===== config.mk =====
export PLATFORM = ihp-sg13g2
export DESIGN_NAME = message_framer
export DESIGN_NICKNAME = d
export VERILOG_FILES = /design/src/rtl/message_framer.sv
export SDC_FILE = /design/constraint.sdc
export NUM_CORES = 1
export LEC_CHECK = 0
export BUFFER_PORTS_ARGS = -buffer_cell sg13g2_buf_2
export CORE_AREA = 35 35 161 213
export DETAILED_ROUTE_END_ITERATION = 16
export DIE_AREA = 0 0 196 248
export GPL_ROUTABILITY_DRIVEN = 0
export PLACE_DENSITY = 0.82
export SLEW_MARGIN = 20
export SYNTH_ARGS = -nofsm -noshare
export SYNTH_HDL_FRONTEND = slang
export SYNTH_SLANG_ARGS = --single-unit

===== constraint.sdc =====
create_clock -name clk -period 3.7 [get_ports clk]
set_clock_uncertainty 0.15 [all_clocks]
set_input_delay 0.74 -clock clk [delete_from_list [all_inputs] [get_ports clk]]
set_output_delay 0.74 -clock clk [all_outputs]
set_load 0.05 [all_outputs]

===== src/rtl/message_framer.sv =====
// Snapshots NUM_FIELDS signed measurement fields plus signal type and streams them as a
// header/type/len/payload/xor-checksum byte frame. Optional build macro: COMPACT_FRAME_EN.
module message_framer #(
  parameter int unsigned DATA_WIDTH  = 14,
  parameter int unsigned NUM_FIELDS  = 6,
  parameter logic [7:0]  HEADER_BYTE = 8'hA5
) (
  input  logic                             clk,
  input  logic                             rst_n,
  input  logic                             meas_trig,
  input  logic                             out_trig,
  input  logic [2:0]                       signal_type,
  input  logic [NUM_FIELDS*DATA_WIDTH-1:0] fields_in,
  input  logic [NUM_FIELDS-1:0]            field_mask,
  output logic [7:0]                       tx_data,
  output logic                             tx_valid,
  input  logic                             tx_ready,
  output logic                             busy,
  output logic                             frame_done,
  output logic                             frame_abort,
  output logic [7:0]                       drop_cnt
);

  localparam int unsigned BPF     = (DATA_WIDTH + 7) / 8;
  localparam int unsigned EXT_W   = BPF * 8;
  localparam int unsigned FLD_W   = NUM_FIELDS * DATA_WIDTH;
  localparam logic [2:0]  TYPE_NA = 3'b100;
  localparam logic [1:0]  BIDX_LAST = 2'(BPF - 1);
`ifdef COMPACT_FRAME_EN
  localparam logic [3:0]  NFLD_CLR = 4'd0;
`else
  localparam logic [3:0]  NFLD_CLR = 4'(NUM_FIELDS);
`endif

  typedef enum logic [2:0] {
    S_IDLE, S_HDR, S_TYPE, S_LEN, S_PAYLOAD, S_CKSUM
  } state_e;

  state_e           state_q, state_d;
  logic [FLD_W-1:0] fields_q, fields_d;
  logic [3:0]       nfld_q, nfld_d;
  logic [2:0]       type_q, type_d;
  logic [3:0]       fidx_q, fidx_d;
  logic [1:0]       bidx_q, bidx_d;
  logic [7:0]       cksum_q, cksum_d;
  logic             abort_q, abort_d;
  logic [7:0]       tx_data_q, tx_data_d;
  logic             tx_valid_q, tx_valid_d;
  logic             busy_q;
  logic             done_q, done_d;
  logic             abrt_q, abrt_d;
  logic [7:0]       drop_q, drop_d;

  logic [FLD_W-1:0] pack_fields;
  logic [3:0]       pack_n;
  logic [7:0]       len_byte;
  logic [7:0]       pay_byte;
  logic             xfer;

  // Sign-extend field fi of the snapshot to BPF bytes and return byte bi, MSB byte first.
  function automatic logic [7:0] pick_byte(input logic [FLD_W-1:0] f,
                                           input logic [3:0] fi, input logic [1:0] bi);
    logic [DATA_WIDTH-1:0] raw;
    logic [EXT_W-1:0]      ext;
    raw = f[int'(fi)*DATA_WIDTH +: DATA_WIDTH];
    ext = EXT_W'($signed(raw));
    return ext[(BPF - 1 - int'(bi))*8 +: 8];
  endfunction

  // Snapshot is stored pre-masked (and packed in compact mode) so the payload walk needs no mask.
  always_comb begin
    pack_fields = '0;
    pack_n      = '0;
`ifdef COMPACT_FRAME_EN
    for (int unsigned k = 0; k < NUM_FIELDS; k++) begin
      if (field_mask[k]) begin
        pack_fields[int'(pack_n)*DATA_WIDTH +: DATA_WIDTH] = fields_in[k*DATA_WIDTH +: DATA_WIDTH];
        pack_n = pack_n + 4'd1;
      end
    end
`else
    for (int unsigned k = 0; k < NUM_FIELDS; k++) begin
      if (field_mask[k]) begin
        pack_fields[k*DATA_WIDTH +: DATA_WIDTH] = fields_in[k*DATA_WIDTH +: DATA_WIDTH];
      end
    end
    pack_n = 4'(NUM_FIELDS);
`endif
  end

  assign len_byte = 8'(32'(nfld_q) * BPF);
  assign xfer     = tx_valid_q && tx_ready;

  always_comb begin
    state_d    = state_q;
    fields_d   = fields_q;
    nfld_d     = nfld_q;
    type_d     = type_q;
    fidx_d     = fidx_q;
    bidx_d     = bidx_q;
    cksum_d    = cksum_q;
    abort_d    = abort_q;
    tx_data_d  = tx_data_q;
    tx_valid_d = tx_valid_q;
    done_d     = 1'b0;
    abrt_d     = 1'b0;
    drop_d     = drop_q;
    pay_byte   = 8'h00;

    if (state_q == S_IDLE) begin
      if (meas_trig) begin
        fields_d = '0;
        nfld_d   = NFLD_CLR;
        type_d   = TYPE_NA;
      end else if (out_trig) begin
        fields_d   = pack_fields;
        nfld_d     = pack_n;
        type_d     = signal_type;
        fidx_d     = 4'd0;
        bidx_d     = 2'd0;
        cksum_d    = 8'h00;
        tx_data_d  = HEADER_BYTE;
        tx_valid_d = 1'b1;
        state_d    = S_HDR;
      end
    end else begin
      if (out_trig && drop_q != 8'hFF) drop_d = drop_q + 8'd1;
      if (meas_trig) abort_d = 1'b1;
      if (xfer) begin
        if (abort_q || meas_trig) begin
          state_d    = S_IDLE;
          tx_valid_d = 1'b0;
          abrt_d     = 1'b1;
          abort_d    = 1'b0;
          fidx_d     = 4'd0;
          bidx_d     = 2'd0;
          fields_d   = '0;
          nfld_d     = NFLD_CLR;
          type_d     = TYPE_NA;
        end else begin
          case (state_q)
            S_HDR: begin
              state_d   = S_TYPE;
              tx_data_d = {5'b0, type_q};
              cksum_d   = {5'b0, type_q};
            end
            S_TYPE: begin
              state_d   = S_LEN;
              tx_data_d = len_byte;
              cksum_d   = cksum_q ^ len_byte;
            end
            S_LEN: begin
              if (nfld_q == 4'd0) begin
                state_d   = S_CKSUM;
                tx_data_d = cksum_q;
              end else begin
                state_d   = S_PAYLOAD;
                pay_byte  = pick_byte(fields_q, 4'd0, 2'd0);
                tx_data_d = pay_byte;
                cksum_d   = cksum_q ^ pay_byte;
              end
            end
            S_PAYLOAD: begin
              if (bidx_q == BIDX_LAST && fidx_q == nfld_q - 4'd1) begin
                fidx_d    = 4'd0;
                bidx_d    = 2'd0;
                state_d   = S_CKSUM;
                tx_data_d = cksum_q;
              end else begin
                if (bidx_q == BIDX_LAST) begin
                  fidx_d = fidx_q + 4'd1;
                  bidx_d = 2'd0;
                end else begin
                  bidx_d = bidx_q + 2'd1;
                end
                pay_byte  = pick_byte(fields_q, fidx_d, bidx_d);
                tx_data_d = pay_byte;
                cksum_d   = cksum_q ^ pay_byte;
              end
            end
            S_CKSUM: begin
              state_d    = S_IDLE;
              tx_valid_d = 1'b0;
              done_d     = 1'b1;
            end
            default: state_d = S_IDLE;
          endcase
        end
      end
    end
  end

  always_ff @(posedge clk or negedge rst_n) begin
    if (!rst_n) begin
      state_q    <= S_IDLE;
      fields_q   <= '0;
      nfld_q     <= NFLD_CLR;
      type_q     <= TYPE_NA;
      fidx_q     <= 4'd0;
      bidx_q     <= 2'd0;
      cksum_q    <= 8'h00;
      abort_q    <= 1'b0;
      tx_data_q  <= 8'h00;
      tx_valid_q <= 1'b0;
      busy_q     <= 1'b0;
      done_q     <= 1'b0;
      abrt_q     <= 1'b0;
      drop_q     <= 8'h00;
    end else begin
      state_q    <= state_d;
      fields_q   <= fields_d;
      nfld_q     <= nfld_d;
      type_q     <= type_d;
      fidx_q     <= fidx_d;
      bidx_q     <= bidx_d;
      cksum_q    <= cksum_d;
      abort_q    <= abort_d;
      tx_data_q  <= tx_data_d;
      tx_valid_q <= tx_valid_d;
      busy_q     <= (state_d != S_IDLE);
      done_q     <= done_d;
      abrt_q     <= abrt_d;
      drop_q     <= drop_d;
    end
  end

  assign tx_data     = tx_data_q;
  assign tx_valid    = tx_valid_q;
  assign busy        = busy_q;
  assign frame_done  = done_q;
  assign frame_abort = abrt_q;
  assign drop_cnt    = drop_q;

endmodule

===== ihp-sg13g2_excerpts/config.mk =====
# Excerpt of ihp-sg13g2/config.mk
# A value set with ?= is a default, which the design's own settings replace.
export DONT_USE_CELLS += \
sg13g2_lgcp_1 \
sg13g2_sighold \
sg13g2_slgcp_1 \
sg13g2_dfrbp_2
export CORE_MARGIN ?= 17.5
export PLACE_DENSITY ?= 0.65
export MIN_ROUTING_LAYER    ?= Metal2
export MAX_ROUTING_LAYER    ?= Metal5

===== ihp-sg13g2_excerpts/tech.lef =====
# Excerpt of ihp-sg13g2/lef/sg13g2_tech.lef
LAYER Metal1
  TYPE ROUTING ;
  DIRECTION HORIZONTAL ;
  PITCH 0.42 ;
  WIDTH 0.16 ;
END Metal1
LAYER Metal2
  TYPE ROUTING ;
  DIRECTION VERTICAL ;
  PITCH 0.48 ;
  WIDTH 0.20 ;
END Metal2
LAYER Metal3
  TYPE ROUTING ;
  DIRECTION HORIZONTAL ;
  PITCH 0.42 ;
  WIDTH 0.20 ;
END Metal3
LAYER Metal4
  TYPE ROUTING ;
  DIRECTION VERTICAL ;
  PITCH 0.48 ;
  WIDTH 0.20 ;
END Metal4
LAYER Metal5
  TYPE ROUTING ;
  DIRECTION HORIZONTAL ;
  PITCH 0.42 ;
  WIDTH 0.20 ;
END Metal5
# Excerpt of ihp-sg13g2/lef/sg13g2_stdcell.lef
SITE CoreSite
  CLASS CORE ;
  SIZE 0.48 BY 3.78 ;
END CoreSite

===== ihp-sg13g2_excerpts/setRC.tcl =====
# Excerpt of ihp-sg13g2/setRC.tcl
# kohm/um and pF/um, for estimates until the routed wires are extracted.
set_layer_rc -layer Metal2 -resistance 2.53519E-03 -capacitance 1.69121E-04
set_layer_rc -layer Metal3 -resistance 1.54329E-03 -capacitance 1.82832E-04
set_layer_rc -layer Metal4 -resistance 6.31424E-04 -capacitance 1.66454E-04
set_layer_rc -layer Metal5 -resistance 6.84051E-04 -capacitance 8.57431E-05
set_wire_rc -signal -resistance 2.07259E-03 -capacitance 1.73072E-04
set_wire_rc -clock -resistance 2.48603E-03 -capacitance 1.44812E-04

===== ihp-sg13g2_excerpts/cells.lib =====
/* Parts of the Liberty data used for synthesis and timing (excerpt, values as in the source).
   Cells: for some kinds of gate, the type with the most instances after synthesis. It also covers
   part of the worst setup path after synthesis. Some of that path's arcs have their delay table, in
   full. Everything else is left out. */
/* ihp-sg13g2/lib/sg13g2_stdcell_typ_1p20V_25C.lib */
library (sg13g2_stdcell_typ_1p20V_25C) {
  delay_model : table_lookup;
  capacitive_load_unit (1,pf);
  leakage_power_unit : "1pW";
  time_unit : "1ns";
  voltage_unit : "1V";
  input_threshold_pct_fall : 50;
  input_threshold_pct_rise : 50;
  nom_temperature : 25;
  nom_voltage : 1.2;
  output_threshold_pct_fall : 50;
  output_threshold_pct_rise : 50;
  slew_lower_threshold_pct_fall : 20;
  slew_lower_threshold_pct_rise : 20;
  slew_upper_threshold_pct_fall : 80;
  slew_upper_threshold_pct_rise : 80;
  operating_conditions (sg13g2_stdcell_typ_1p20V_25C) {
    process : 1;
    temperature : 25;
    voltage : 1.2;
  }
  lu_table_template (TIMING_DELAY_7x7ds1) {
    variable_1 : input_net_transition;
    variable_2 : total_output_net_capacitance;
  }
  cell (sg13g2_buf_2) {
    area : 9.072;
    pin (X) {
      direction : "output";
      function : "A";
      timing () {
        related_pin : "A";
        timing_sense : positive_unate;
        timing_type : combinational;
        cell_fall (TIMING_DELAY_7x7ds1) {
          index_1 ("0.0186, 0.0966, 0.174, 0.3294, 0.6408, 1.263, 2.5074");
          index_2 ("0.001, 0.0468, 0.078, 0.1296, 0.216, 0.36, 0.6");
          values ( \
            "0.0610477, 0.122568, 0.157706, 0.215185, 0.311077, 0.470558, 0.736255", \
            "0.0973287, 0.160149, 0.195372, 0.252816, 0.348678, 0.508213, 0.773823", \
            "0.121182, 0.185907, 0.221283, 0.278717, 0.374545, 0.533945, 0.799671", \
            "0.154834, 0.224317, 0.259635, 0.317004, 0.4127, 0.572011, 0.837483", \
            "0.200369, 0.278554, 0.314848, 0.371552, 0.466412, 0.625818, 0.890958", \
            "0.25536, 0.348347, 0.386094, 0.442896, 0.537948, 0.696205, 0.961124", \
            "0.323575, 0.436744, 0.478766, 0.539276, 0.635419, 0.794093, 1.05872" \
          );
        }
      }
    }
    pin (A) {
      direction : "input";
      capacitance : 0.00261926;
      rise_capacitance : 0.002663;
      fall_capacitance : 0.00257552;
    }
  }
  cell (sg13g2_dfrbpq_1) {
    area : 48.9888;
    cell_leakage_power : 510.516;
    pin (Q) {
      direction : "output";
      function : "IQ";
    }
    pin (CLK) {
      direction : "input";
      capacitance : 0.00276968;
      rise_capacitance : 0.00296935;
      fall_capacitance : 0.00253673;
    }
    pin (D) {
      direction : "input";
      capacitance : 0.00141962;
      rise_capacitance : 0.00140953;
      fall_capacitance : 0.00142972;
    }
    pin (RESET_B) {
      direction : "input";
      capacitance : 0.00508666;
      rise_capacitance : 0.00509659;
      fall_capacitance : 0.00507838;
    }
    ff (IQ,IQN) {
      clear : "RESET_B'";
      clocked_on : "CLK";
      next_state : "D";
    }
  }
  cell (sg13g2_mux2_1) {
    area : 18.144;
    cell_leakage_power : 246.339;
    pin (X) {
      direction : "output";
      function : "(!S*A0)+(S*A1)";
    }
    pin (A0) {
      direction : "input";
      capacitance : 0.00278055;
      rise_capacitance : 0.00282301;
      fall_capacitance : 0.00273808;
    }
    pin (A1) {
      direction : "input";
      capacitance : 0.00288461;
      rise_capacitance : 0.0029269;
      fall_capacitance : 0.00284232;
    }
    pin (S) {
      direction : "input";
      capacitance : 0.00505031;
      rise_capacitance : 0.00509659;
      fall_capacitance : 0.00500403;
    }
  }
  cell (sg13g2_nand2_1) {
    area : 7.2576;
    cell_leakage_power : 81.2456;
    pin (Y) {
      direction : "output";
      function : "!(A*B)";
    }
    pin (A) {
      direction : "input";
      capacitance : 0.00288593;
      rise_capacitance : 0.00292764;
      fall_capacitance : 0.00284422;
    }
    pin (B) {
      direction : "input";
      capacitance : 0.00297812;
      rise_capacitance : 0.00309603;
      fall_capacitance : 0.0028602;
    }
  }
  cell (sg13g2_nor2_1) {
    area : 7.2576;
    cell_leakage_power : 82.9235;
    pin (Y) {
      direction : "output";
      function : "!(A+B)";
    }
    pin (A) {
      direction : "input";
      capacitance : 0.00304068;
      rise_capacitance : 0.00301218;
      fall_capacitance : 0.00306918;
    }
    pin (B) {
      direction : "input";
      capacitance : 0.00291906;
      rise_capacitance : 0.00299277;
      fall_capacitance : 0.00284534;
    }
  }
  cell (sg13g2_nor4_1) {
    area : 10.8864;
    pin (Y) {
      direction : "output";
      function : "!(A+B+C+D)";
      timing () {
        related_pin : "B";
        timing_sense : negative_unate;
        timing_type : combinational;
        cell_rise (TIMING_DELAY_7x7ds1) {
          index_1 ("0.0186, 0.0966, 0.174, 0.3294, 0.6408, 1.263, 2.5074");
          index_2 ("0.001, 0.0234, 0.039, 0.0648, 0.108, 0.18, 0.3");
          values ( \
            "0.110973, 0.377816, 0.561058, 0.863887, 1.37066, 2.21586, 3.62286", \
            "0.136035, 0.404107, 0.587948, 0.891238, 1.39861, 2.24406, 3.65119", \
            "0.152795, 0.425111, 0.609337, 0.912966, 1.42021, 2.26533, 3.6744", \
            "0.176436, 0.465207, 0.650311, 0.954239, 1.46609, 2.30749, 3.71512", \
            "0.20601, 0.536736, 0.730395, 1.03846, 1.54689, 2.39279, 3.80151", \
            "0.242056, 0.649116, 0.865109, 1.19216, 1.71385, 2.56176, 3.97013", \
            "0.303205, 0.820733, 1.07775, 1.44935, 2.01475, 2.89457, 4.31428" \
          );
        }
      }
    }
    pin (A) {
      direction : "input";
      capacitance : 0.00298675;
      rise_capacitance : 0.0029524;
      fall_capacitance : 0.00302109;
    }
    pin (B) {
      direction : "input";
      capacitance : 0.003003;
      rise_capacitance : 0.00299387;
      fall_capacitance : 0.00301212;
    }
    pin (C) {
      direction : "input";
      capacitance : 0.00297233;
      rise_capacitance : 0.00298617;
      fall_capacitance : 0.00295848;
    }
    pin (D) {
      direction : "input";
      capacitance : 0.00283259;
      rise_capacitance : 0.00292446;
      fall_capacitance : 0.00274073;
    }
  }
  cell (sg13g2_o21ai_1) {
    area : 9.072;
    cell_leakage_power : 126.64;
    pin (Y) {
      direction : "output";
      function : "!((A1+A2)*B1)";
    }
    pin (A1) {
      direction : "input";
      capacitance : 0.00337155;
      rise_capacitance : 0.00346418;
      fall_capacitance : 0.00327892;
    }
    pin (A2) {
      direction : "input";
      capacitance : 0.0033406;
      rise_capacitance : 0.00352754;
      fall_capacitance : 0.00315366;
    }
    pin (B1) {
      direction : "input";
      capacitance : 0.00320963;
      rise_capacitance : 0.00329962;
      fall_capacitance : 0.00311964;
    }
  }
}

== Word-level counts from Yosys, hierarchy flattened ==
Index checks and enable logic that the tools add are counted.
Storage, ports and cells
  register bits after elaboration: 129
  input port bits: 98
Operators by class
  add/subtract/negate cells: 5
  $mul: 1
  eq/ne operators: 14
  shift-type cells: 2
  multiplexer cells: 87
  bitwise gates (word level): 4
  reductions and logical operators: 18
Operator list (count)
  $mux W84: 5
  $mux W8: 14
  $mux W14: 6
  $shiftx A84 B9 Y14: 1
  $mux W4: 18
  $pmux W8 S4: 2
  $mux W3: 11
  $shiftx A16 B33 Y8: 1
  $mux W2: 13
  $mux W1: 17
  $xor A8 B8 Y8: 2
  $pmux W3 S4: 1
  $ne A3 B3 Y1 const B: 3
  $reduce_bool A3 Y1: 3
  $add A8 B1 Y8 const B: 1
  $ne A8 B8 Y1 const B: 1
  $reduce_and A4 Y1: 2
  $xor A8 B5 Y8: 1
  $mul A4 B3 Y7 const B: 1
  $reduce_and A7 Y1: 1
  $eq A3 B2 Y1 const B: 2
  $eq A3 B3 Y1 const B: 2
  $ne A2 B2 Y1 const B: 3
  $reduce_and A5 Y1: 1
  16 further kinds: 19

== Depth between registers and ports, before layout ==
  word-level depth: 17
  depth in mapped cells: 11

== Least setup slack after synthesis ==
No wires, ideal clock.
  kind: input-to-reg
  from: input port meas_trig
  to: register cksum_q[5]
  arrival time: 1622 ps
  data required time: 3423 ps
  path slack: 1801 ps
  cell stages on the path: 9
  cells stage by stage: nor4_1 -> and2_1 -> buf_1 -> a21o_1 -> buf_4 -> o21ai_1 -> buf_2 -> or3_1 -> a22oi_1
Between the ends
  cells in the longest elaborated chain, start to end: 3
  elaborated cells between the ends (all ways): 4
  those cells by class: eq/ne (2); reduce/logical (2)
RTL lines
  start, declared: RTL line 10  | input logic meas_trig,
  $logic_or A1 B1 Y1: RTL line 130  | if (abort_q || meas_trig) begin
  $ne A2 B2 Y1 (no line)
  $reduce_and A7 Y1 (no line) (*)
  end signal, assigned: RTL line 216  | cksum_q <= cksum_d;
  end, declared: RTL line 45  | logic [7:0] cksum_q, cksum_d;
Every way passes the cells marked *; elsewhere a longest branch is shown, timed or not.
A chain may end at the register's enable or synchronous reset.

== Worst setup path in the final report ==
  from: register bidx_q[1]
  to: register tx_data_q[2], in the netlist tx_data[2]
Between the ends
  cells in the longest elaborated chain, start to end: 15
  elaborated cells between the ends (all ways): 24
  those cells by class: add/sub (2); mul (1); eq/ne (1); shift (2); mux (17); reduce/logical (1)
RTL lines
  start, declared: RTL line 44  | logic [1:0] bidx_q, bidx_d;
  start signal, assigned: RTL line 215  | bidx_q <= bidx_d;
  $eq A2 B1 Y1: RTL line 164, 170
  $mux W4: RTL line 170  | if (bidx_q == BIDX_LAST) begin
  $mux W4: RTL line 164  | if (bidx_q == BIDX_LAST && fidx_q == nfld_q - 4'd1) begin
  $mux W4: RTL line 141  | case (state_q)
  $mux W4: RTL line 130
  $mux W4: RTL line 129  | if (xfer) begin
  $mux W4: RTL line 110  | if (state_q == S_IDLE) begin
  $mul A4 B3 Y7: RTL line 65  | raw = f[int'(fi)*DATA_WIDTH +: DATA_WIDTH];
  $shiftx A84 B9 Y14: RTL line 65
  $shiftx A16 B33 Y8: RTL line 67  | return ext[(BPF - 1 - int'(bi))*8 +: 8];
  $mux W8 (*): RTL line 164
  $pmux W8 S4 (*): RTL line 141
  $mux W8 (*): RTL line 130
  $mux W8 (*): RTL line 129
  $mux W8 (*): RTL line 110
  end signal, assigned: RTL line 218  | tx_data_q <= tx_data_d;
  end, declared: RTL line 47  | logic [7:0] tx_data_q, tx_data_d;
Every way passes the cells marked *; elsewhere a longest branch is shown, timed or not. The select of a mux whose other input is x is not followed.

== The excerpt's cells in the synthesized netlist ==
Cells by type
  nand2_1: count 213, total area 1545.9 µm²
  o21ai_1: count 132, total area 1197.5 µm²
  dfrbpq_1: count 125, total area 6123.6 µm²
  mux2_1: count 46, total area 834.6 µm²
  nor2_1: count 35, total area 254.0 µm²
  buf_2: count 25, total area 226.8 µm²
  nor4_1: count 3, total area 32.7 µm²
  types not in the excerpt (30): count 234, total area 2715.4 µm²
  all cells: count 813, total area 12930.5 µm²

== Slew, load and delay along the worst setup path after synthesis ==
No wires, ideal clock.
Launch
  kind: input-to-reg
  arrival at the input port: 0.7400 ns
Arcs
  nor4_1: arc B->Y, edges fall->rise, input slew 0.0000 ns, load capacitance 0.0052 pF, arc delay 0.1556 ns, arrival at the output 0.8956 ns
  and2_1: arc B->X, edges rise->rise, input slew 0.1521 ns, load capacitance 0.0023 pF, arc delay 0.1210 ns, arrival at the output 1.0166 ns
  buf_1: arc A->X, edges rise->rise, input slew 0.0270 ns, load capacitance 0.0113 pF, arc delay 0.0835 ns, arrival at the output 1.1000 ns
  a21o_1: arc B1->X, edges rise->rise, input slew 0.0558 ns, load capacitance 0.0039 pF, arc delay 0.0777 ns, arrival at the output 1.1778 ns
  buf_4: arc A->X, edges rise->rise, input slew 0.0349 ns, load capacitance 0.0317 pF, arc delay 0.1048 ns, arrival at the output 1.2825 ns
  o21ai_1: arc B1->Y, edges rise->fall, input slew 0.0488 ns, load capacitance 0.0026 pF, arc delay 0.0458 ns, arrival at the output 1.3283 ns
  buf_2: arc A->X, edges fall->fall, input slew 0.0420 ns, load capacitance 0.0173 pF, arc delay 0.0940 ns, arrival at the output 1.4222 ns
  or3_1: arc B->X, edges fall->fall, input slew 0.0400 ns, load capacitance 0.0030 pF, arc delay 0.1424 ns, arrival at the output 1.5646 ns
  a22oi_1: arc B2->Y, edges fall->rise, input slew 0.0342 ns, load capacitance 0.0014 pF, arc delay 0.0569 ns, arrival at the output 1.6215 ns
At the end point
  arrival time: 1.6215 ns
  data required time: 3.4227 ns
  path slack: 1.8012 ns

==> impl_metrics.toml <==
[finish]
drive_above_1_share_pct = 17.5
antenna-diode-count = 0
nNetsFinal = 1100
final_core_util_pct = 70.4
fin_cells = 1003
num-fill-cells = 1032
area_growth_pct = 19.1

[power]
cellLeakagePower_nw = 509
vdd.ir_drop.worst_uv = 5330
power-per-cell-area_nw_per_um2 = 361

[routing]
drc = 0
dr_total_vias = 6552
wirelength_um = 29700
drt-vias-per-instance = 6.53
antenna_left = 0
drt-initial-drc-count = 431
drtPass1Iterations = 4
avgRoutedWirePerCell_um = 29.6

[synth]
ys.flop_type = "sg13g2_dfrbpq_1"
yosysMostFrequentCell = "sg13g2_nand2_1"
synth.lib_cells_used.distinct = 37
syn-instance-count = 813
synthDominantCellAreaShare_pct = 47.4
synth_common_cells = "213 x sg13g2_nand2_1, 132 x sg13g2_o21ai_1, 125 x sg13g2_dfrbpq_1, 46 x sg13g2_mux2_1, 35 x sg13g2_nor2_1"
most_area_hungry_cell_type_in_the_yosys_netlist = "sg13g2_dfrbpq_1"
ys_ff_latch = 125
postSynthNetCount = 911
synthTopCellsByArea = "sg13g2_dfrbpq_1 47%, sg13g2_nand2_1 12%, sg13g2_o21ai_1 9.3%, sg13g2_mux2_1 6.5%, sg13g2_nor2_1 2.0%"
synth.yosys.warnings = 1
synth_seq_area_share_pct = 47.4
syn_area_per_cell_um2 = 15.9
synth_area_um2 = 12900

[timing]
fmaxAchievable_mhz = 415
grt_setup_unrepaired = "false"
report.final.setup_viol = 0
period_minus_slack_ns = 2.41
timing_hold_violations_final = 0
drv_fanout = 1
worstMarginPinSlew_ns = 0.483
setup_tns_ns = 0
timing.final.crit_share_pct = 65.1
relSlewSlack_pct = 80.7
maxSlewViolCount = 0

[floorplanning]
floorplan.die.width_um = 196
placeable_area_um2 = 21900
initial_core_util_pct = 59.1
floorplan.die.height_um = 248
boundaryPins = 118
tapCellCount = 0
die_area_um2 = 48600
fp-row-count = 46

[grt]
grt_remaining_overflow = 0
globalRoute.busiestLayer = "Metal2"
first_pass_grt_wire_length_um = 44800
grt_use_total_pct = 8.05
grt_max_degree = 17
metal4_track_utilization_from_global_routing_pct = 0.533
number_of_antenna_violations_at_the_first_check_in_global_routing = 0
grt_pass1_vias = 6309
grt_use_metal3_pct = 11.8
grt.metal2_usage_pct = 20.9

[clocking]
clock_latency_ns = 0.38
ctsResizeCount = 0
clkSlewWorstSetupHoldPaths_ns = 0.03
tritoncts = "built"
cts-buffers-inserted = 49
clock-root-buffer = "sg13g2_buf_8"
cts_setup_buffers = 0
cts_max_path_buffers = 3
ctsHoldBuffers = 0
cts.sinks = 125
h_tree_lvl_count = 5

[status]
violations = "fanout limit"
run_status = "complete, but fails checks"

[worst_setup_path]
r2r-start = "bidx_q[1]"
worst-endpoint-arrival_ns = 2.49
cp-end-kind = "flop"
reg2reg_slack_ns = 1.29
largest_fanout_on_the_critical_path = 8
worst_setup_path_start_kind = "flop"
crit_path_start = "bidx_q[1]"
criticalPathCategory = "reg2reg"
rr_worst_depth = 9
data_required_time_at_the_worst_endpoint_ns = 3.78

[min_path]
hold_class = "reg2reg"
timing.hold.worst_path_depth = 2
timing.hold.worst.start = "tx_data[1]"

[placed_design]
number_of_buffer_cells_added_on_primary_ports = 117
hpwlAfterDp_um = 22900
place_inst = 951

[run]
cap_violations = 0
logic make-up after synthesis:
logic type / Yosys count / synth area share (%)
multiplexers: 52 / 8.22
AO/OA/AOI/OAI: 199 / 15.1
buffers and inverters: 74 / 6.08
AND/OR/NAND/NOR: 354 / 22.3
XOR/XNOR: 9 / 1.01
flip-flops: 125 / 47.4
worst paths after layout:
| path | endpoint |
|---|---|
| min in group asynchronous | fields_q[70] |
| max | tx_data[2] |
| max reg2reg | tx_data[2] |
| min | tx_data[1] |
| max in group asynchronous | fields_q[33] |
| min reg2reg | tx_data[1] |
area by class of cell:
class                      count  area (um^2)  share of cell area, %
clock inverter                 3         16.3                  0.106
inverter                      11         59.9                  0.389
multi-input combinational    614         6020                   39.1
timing repair buffer         201         1680                   10.9
clock buffer                  49         1500                   9.77
sequential                   125         6120                   39.8
worst max-delay path, stage by stage (launching register included):
cell and delay [ns]:
sg13g2_dfrbpq_1 0.26, sg13g2_nor2b_2 0.13, sg13g2_xnor2_1 0.42, sg13g2_buf_2 0.28
sg13g2_buf_2 0.17, sg13g2_mux2_1 0.20, sg13g2_a22oi_1 0.12, sg13g2_nand3_1 0.19
sg13g2_a221oi_1 0.24, sg13g2_a21oi_1 0.10
power breakdown:
part | internal [mW] | switching (mW)
Combinational | 0.418 | 0.785
Sequential | 2.38 | 0.197
Clock | 1.28 | 0.506
Total | 4.08 | 1.49
metal layers:
| metal | up-vias | routed length (um) |
|---|---|---|
| Metal1 | 3287 | - |
| Metal2 | 2973 | 15300 |
| Metal3 | 292 | 12400 |
| Metal4 | 0 | 1970 |
| Metal5 | - | 0 |
through the flow:
stage / setup slack (ns) / area, um^2 / power [mW] / hold WS [ns]
floorplan: 1.80 / 12900 / 3.38 / 0.110
global placement: 1.21 / 13900 / 3.73 / 0.121
detailed placement: 1.14 / 13900 / 3.76 / 0.126
CTS: 1.33 / 15400 / 5.57 / 0.132
global route: 1.14 / 15400 / 5.81 / 0.142
finish: 1.29 / 15400 / 5.57 / 0.131
cell usage in the layout, fill, tap and decap left out, drive strengths merged:
cell / netlist / routed
mux2: 46 / 46
nand2: 213 / 213
or3: 7 / 7
nor2: 37 / 37
nand3b: 1 / 1
o21ai: 132 / 132
a221oi: 10 / 10
nor2b: 6 / 6
nand4: 9 / 9
a21oi: 24 / 24
or2: 9 / 9
a21o: 14 / 14
xnor2: 8 / 8
a22oi: 19 / 19
inv: 11 / 14
nor3: 17 / 17
xor2: 1 / 1
dfrbpq: 125 / 125
buf: 63 / 250
and2: 14 / 14
nor4: 4 / 4
and4: 3 / 3
nand3: 18 / 18
and3: 3 / 3
or4: 1 / 1
nand2b: 12 / 12
mux4: 6 / 6
sequential cells by signal (all words and copies together) (netlist names), 2 cells and up:
signal / cells
type_q: 3
bidx_q: 2
fidx_q: 4
tx_data: 8
fields_q: 84
cksum_q: 8
state_q: 3
drop_cnt: 8
Power figures use the tool's default switching activity.
